### src/rtl/mua_reorder_pkg.sv
`default_nettype none
// ============================================================================
// Module   : mua_reorder_pkg
// Purpose  : Shared constants and helpers for the N-channel frame reorderer.
// Revision : 1.0  initial release
// ============================================================================
package mua_reorder_pkg;

  localparam int c_data_w = 32;
  localparam int c_cnt_w  = 16;

  function automatic int idx_w(input int n);
    return (n <= 2) ? 1 : $clog2(n);
  endfunction

endpackage
`default_nettype wire

### src/rtl/mua_frame_bank.sv
`default_nettype none
// ============================================================================
// Module   : mua_frame_bank
// Purpose  : One frame buffer: register array, sync write, async read, full flag.
// Revision : 1.0  initial release
// ============================================================================
module mua_frame_bank
  import mua_reorder_pkg::*;
#(
  parameter int DATA_W = c_data_w,
  parameter int N_CH   = 32,
  parameter int IDX_W  = 5
) (
  input  logic              clk,
  input  logic              rst_n,
  input  logic              i_we,
  input  logic [IDX_W-1:0]  i_waddr,
  input  logic [DATA_W-1:0] i_wdata,
  input  logic              i_set_full,
  input  logic              i_clr_full,
  input  logic [IDX_W-1:0]  i_raddr,
  output logic [DATA_W-1:0] o_rdata,
  output logic              o_full
);

  logic [DATA_W-1:0] r_mem [N_CH];
  logic              r_full;

  always_ff @(posedge clk) begin
    if (i_we) r_mem[i_waddr] <= i_wdata;
  end

  always_ff @(posedge clk) begin
    if (!rst_n)          r_full <= 1'b0;
    else if (i_set_full) r_full <= 1'b1;
    else if (i_clr_full) r_full <= 1'b0;
  end

  assign o_rdata = r_mem[i_raddr];
  assign o_full  = r_full;

endmodule
`default_nettype wire

### src/rtl/mua_reorder_nch.sv
`default_nettype none
// ============================================================================
// Module   : mua_reorder_nch
// Purpose  : Ping-pong frame reorderer, physical -> logical channel order via map.
//            Optional statistics counters enabled by MUA_REORDER_STATS_EN.
// Revision : 1.0  initial release
// ============================================================================
module mua_reorder_nch
  import mua_reorder_pkg::*;
#(
  parameter int DATA_W = c_data_w,
  parameter int N_CH   = 32
) (
  input  logic                   clk,
  input  logic                   rst_n,
  input  logic                   in_valid,
  output logic                   in_ready,
  input  logic                   in_last,
  input  logic [DATA_W-1:0]      in_data,
  output logic                   out_valid,
  input  logic                   out_ready,
  output logic                   out_last,
  output logic [DATA_W-1:0]      out_data,
  input  logic                   cfg_we,
  input  logic [idx_w(N_CH)-1:0] cfg_addr,
  input  logic [idx_w(N_CH)-1:0] cfg_data,
  output logic                   err_frame,
  output logic [c_cnt_w-1:0]     frame_cnt,
  output logic [c_cnt_w-1:0]     err_cnt
);

  localparam int               IDX_W      = idx_w(N_CH);
  localparam logic [IDX_W-1:0] c_last_idx = IDX_W'(N_CH - 1);

  logic             r_wr_bank;
  logic             r_rd_bank;
  logic [IDX_W-1:0] r_wr_idx;
  logic [IDX_W-1:0] r_rd_idx;
  logic [IDX_W-1:0] r_map [N_CH];
  logic             r_err;

  logic [1:0]        w_full;
  logic [DATA_W-1:0] w_rdata [2];
  logic              w_acc;
  logic              w_at_end;
  logic              w_done;
  logic              w_bad;
  logic              w_pop;
  logic              w_free;

  // Gating with rst_n keeps in_ready low throughout reset and high on release.
  assign in_ready  = rst_n & ~w_full[r_wr_bank];
  assign w_acc     = in_valid & in_ready;
  assign w_at_end  = (r_wr_idx == c_last_idx);
  assign w_done    = w_acc & w_at_end & in_last;
  assign w_bad     = w_acc & (w_at_end ^ in_last);

  assign out_valid = w_full[r_rd_bank];
  assign out_last  = out_valid & (r_rd_idx == c_last_idx);
  assign out_data  = w_rdata[r_rd_bank];
  assign w_pop     = out_valid & out_ready;
  assign w_free    = w_pop & out_last;
  assign err_frame = r_err;

  for (genvar b = 0; b < 2; b++) begin : g_bank
    mua_frame_bank #(
      .DATA_W (DATA_W),
      .N_CH   (N_CH),
      .IDX_W  (IDX_W)
    ) u_bank (
      .clk        (clk),
      .rst_n      (rst_n),
      .i_we       (w_acc & ~w_bad & (r_wr_bank == 1'(b))),
      .i_waddr    (r_map[r_wr_idx]),
      .i_wdata    (in_data),
      .i_set_full (w_done & (r_wr_bank == 1'(b))),
      .i_clr_full (w_free & (r_rd_bank == 1'(b))),
      .i_raddr    (r_rd_idx),
      .o_rdata    (w_rdata[b]),
      .o_full     (w_full[b])
    );
  end

  always_ff @(posedge clk) begin
    if (!rst_n) begin
      r_wr_bank <= 1'b0;
      r_rd_bank <= 1'b0;
      r_wr_idx  <= '0;
      r_rd_idx  <= '0;
      r_err     <= 1'b0;
    end else begin
      r_err <= w_bad;
      // A malformed frame is dropped in place: same bank, index back to zero.
      if (w_done || w_bad) r_wr_idx <= '0;
      else if (w_acc)      r_wr_idx <= r_wr_idx + 1'b1;
      if (w_done) r_wr_bank <= ~r_wr_bank;
      if (w_pop) begin
        r_rd_idx <= out_last ? '0 : r_rd_idx + 1'b1;
        if (out_last) r_rd_bank <= ~r_rd_bank;
      end
    end
  end

  always_ff @(posedge clk) begin
    if (!rst_n) begin
      for (int i = 0; i < N_CH; i++) r_map[i] <= IDX_W'(i);
    end else if (cfg_we) begin
      r_map[cfg_addr] <= cfg_data;
    end
  end

`ifdef MUA_REORDER_STATS_EN
  logic [c_cnt_w-1:0] r_frame_cnt;
  logic [c_cnt_w-1:0] r_err_cnt;

  always_ff @(posedge clk) begin
    if (!rst_n) begin
      r_frame_cnt <= '0;
      r_err_cnt   <= '0;
    end else begin
      if (w_free && (r_frame_cnt != '1)) r_frame_cnt <= r_frame_cnt + 1'b1;
      if (r_err  && (r_err_cnt   != '1)) r_err_cnt   <= r_err_cnt + 1'b1;
    end
  end

  assign frame_cnt = r_frame_cnt;
  assign err_cnt   = r_err_cnt;
`else
  assign frame_cnt = '0;
  assign err_cnt   = '0;
`endif

endmodule
`default_nettype wire

### config.mk
export PLATFORM = ihp-sg13g2
export DESIGN_NAME = mua_reorder_nch
export DESIGN_NICKNAME = d
export VERILOG_FILES = /design/src/rtl/mua_reorder_pkg.sv /design/src/rtl/mua_frame_bank.sv /design/src/rtl/mua_reorder_nch.sv
export SDC_FILE = /design/constraint.sdc
export NUM_CORES = 2
export LEC_CHECK = 0
export BUFFER_PORTS_ARGS = -buffer_cell sg13g2_buf_2
export CORE_ASPECT_RATIO = 0.75
export CORE_MARGIN = 24
export CORE_UTILIZATION = 60
export CTS_CLUSTER_SIZE = 6
export DETAILED_ROUTE_END_ITERATION = 16
export GPL_ROUTABILITY_DRIVEN = 0
export PLACE_DENSITY = 0.8
export SLEW_MARGIN = 20
export SYNTH_ARGS = -nofsm -noshare
export SYNTH_HDL_FRONTEND = slang
export SYNTH_SLANG_ARGS = --single-unit
### constraint.sdc
create_clock -name clk -period 2.45 [get_ports clk]
set_input_delay 0.1225 -clock clk [delete_from_list [all_inputs] [get_ports clk]]
set_output_delay 0.1225 -clock clk [all_outputs]
set_load 0.02 [all_outputs]
==> flow_summary_export.csv <==
group,metric,value,unit
run_status,status,"finished with violations",
run_status,violations,"max-fanout violations",
floorplanning,die_width,700.9,um
route,wl_metal2,202.6,mm
worst_hold_path,hp-start,"cfg_we",
synthesis,synth_top_area_share,57.02,%
power_and_ir_drop,ir_drop,13.64,mV
floorplanning,dieArea,0.3769,mm2
clocking,cts_num_sinks,2233,
power_and_ir_drop,p_leak,7068,nW
route,via_per_inst,6.293,
route,first_iter_violations,3145,
synthesis,avgSynthCellArea,29.01,um2
synthesis,synth_top_area_cell,"dfrbpq_1",
global_route,grt_pass1_vias,67880,
synthesis,ys_top_cells_by_area,"dfrbpq_1 (57%), mux2_1 (20%), mux4_1 (14%)",
synthesis,ys_seq_area_share,57.02,%
synthesis,yosys_warnings,1,
sta,slew_headroom,79.33,%
clocking,clkTransAtPathRegs,0.02,ns
worst_hold_path,min_path_type,"input pin to flop",
critical_path,crit_type,"flop to flop",
clocking,htreeDepth,6,
clocking,cts_tree,"built",
global_route,grt_pass1_wl,576.2,mm
placed_design,placed_cells,9365,
global_route,overflow,0,
route,dr.pass1.iters,5,
clocking,clk_path_buf_depth,4,
floorplanning,io_pins,116,
route,wl_metal4,9.578,mm
critical_path,arrival,2.69,ns
layout,fin_cells,9898,
route,highest_layer,"Metal5",
sta,fin_crit,2.366,ns
global_route,grt_antenna_before_repair,2,
power_and_ir_drop,p_per_area,387.4,mW/mm2
sta,min_period_over_period,96.56,%
run,maxCapViolations,0,
sta,tightest_slew,0.5182,ns
critical_path,cp_max_fo,8,
power_and_ir_drop,power,92.16,mW
synthesis,yosysUniqueCellTypes,42,
sta,hold_viol,0,
sta,clock-skew-final,0.01885,ns
sta,fanout_violations,1,
floorplanning,n_tap_cell,0,
route,metal3_length,187.5,mm
critical_path,cp-start-kind,"flop",
synthesis,synth_commonest_cells,"dfrbpq_1 (2233), mux2_1 (2088), mux4_1 (685), buf_1 (470), nand2_1 (195)",
synthesis,ys.flop_type,"dfrbpq_1",
synthesis,ys_ff_latch,2233,
layout,num_antenna_cells,0,
synthesis,syn_inst,6614,
clocking,numCtsBuffers,454,
sta,setup_viol,0,
placed_design,port_buffers,83,
sta,worst_hold_slack,0.1224,ns
floorplanning,row_count,128,
synthesis,synth.most_common_cell,"dfrbpq_1",
route,wl,400.0,mm
global_route,grt_usage,13.23,%
sta,timing.fmax,422.7,MHz
route,drc,0,
route,ant_nets,0,
global_route,grt_max_degree,17,
layout,fillCellCount,10820,
layout,syn2layout_area_growth,24.00,%
synthesis,netlist_area,0.1918,mm2
layout,nets,9935,
critical_path,cp_data_required_time,2.78,ns
clocking,insertion_delay,0.47,ns
critical_path,endpoint_kind,"flop",
sta,rsz0062_at_grt,"yes",
layout,drive_gt1_share,13.09,%
placed_design,dpl.hpwl,293.2,mm
floorplanning,fp.dieH,537.7,um
floorplanning,core,0.3159,mm2
sta,slew_viol_final,0,
route,via_count,62290,
clocking,clock_tree.root_cell,"buf_16",
route,wl_per_cell,40.41,um
floorplanning,start_util,60.74,%
layout,fin_util,75.32,%
[kinds of logic after synthesis]
kind of cell | after synthesis | synth area share [%]
XOR/XNOR | 10 | 0.07566
multiplexers | 2773 | 33.35
other | 2 | 0.007566
AO/OA/AOI/OAI | 226 | 1.078
AND/OR/NAND/NOR | 512 | 2.285
flip-flops | 2233 | 57.02
buffers and inverters | 858 | 6.178
[sequential cells by signal, indices dropped and copies added, names as in the netlist, named ones only]
name,count
r_wr_idx,5
r_rd_idx,5
err_frame,1
r_wr_bank,1
g_bank.u_bank.r_mem,2048
r_map,160
r_rd_bank,1
g_bank.u_bank.o_full,2
[cell usage in the layout (no fill, tap or decap), drive strengths merged, types with 11 or more instances in the layout]
master       instances
nand2              201
nor2b               25
a21oi              110
tielo               32
tiehi             2233
inv                 11
o21ai              111
nand3               28
dfrbpq            2233
dlygate4sd3         45
mux4               685
and2                12
nand2b              28
mux2              2088
buf               1823
nor2                78
nor3                92
or2                 18
[area by class of cell]
| class | instances | area, um2 | area share [%] |
|---|---|---|---|
| flip-flops and latches | 2233 | 109400 | 45.99 |
| multi-input cells | 3521 | 70700 | 29.72 |
| clock buffers | 465 | 21090 | 8.867 |
| repair buffers | 1403 | 20180 | 8.484 |
| tie cells | 2265 | 16440 | 6.910 |
| inverters | 9 | 52.62 | 0.02212 |
| clock inverters | 2 | 16.33 | 0.006864 |
[critical path, stage by stage, from the launching register on]
cell      delay, ns
dfrbpq_1       0.21
buf_4          0.20
buf_8          0.15
mux4_1         0.23
mux2_1         0.12
or2_1          0.15
and4_1         0.23
nor3_2         0.21
nor2b_2        0.23
buf_4          0.20
buf_1          0.13
mux2_1         0.17
[per-stage QoR]
step           TNS, ns  area (um2)  worst slack [ns]
4_1_cts        -0.1365      236700          -0.04098
5_1_grt        -0.1155      237900          -0.03325
6_report             0      237900           0.08436
3_5_place_dp   -0.5787      213900          -0.04288
2_1_floorplan        0      208300            0.5675
3_3_place_gp   -0.9864      213900          -0.05420
[layer usage]
metal	up-vias	track usage (%)
Metal5	-	0.02393
Metal3	1155	22.83
Metal1	31110	-
Metal4	21	0.2996
Metal2	30000	30.42
[final timing paths]
| kind | to | slack [ns] | cells after the start |
|---|---|---|---|
| worst max-delay path | g_bank[1].u_bank.r_mem[8][10]$_DFFE_PP_ | 0.08 | 11 |
| worst min-delay path | r_map[27][0]$_SDFFCE_PN1P_ | 0.12 | 4 |
| worst max register to register | g_bank[1].u_bank.r_mem[8][10]$_DFFE_PP_ | 0.08 | 11 |
| worst min register to register | flop | 0.30 | 2 |
[timing repair]
item                                    CTS  global route
setup buffers                             1            21
gates resized for setup                 174           130
hold buffers                             45             0
endpoints found under the hold margin   519             0
endpoints found under the setup margin   71           380
pin swaps                                10            13
[power breakdown]
part	total, mW	switching, mW	internal, mW
Sequential	49.9	0.148	49.8
Clock	39.9	12.4	27.5
Combinational	2.31	1.47	0.839
Power figures use the tool's default switching activity.
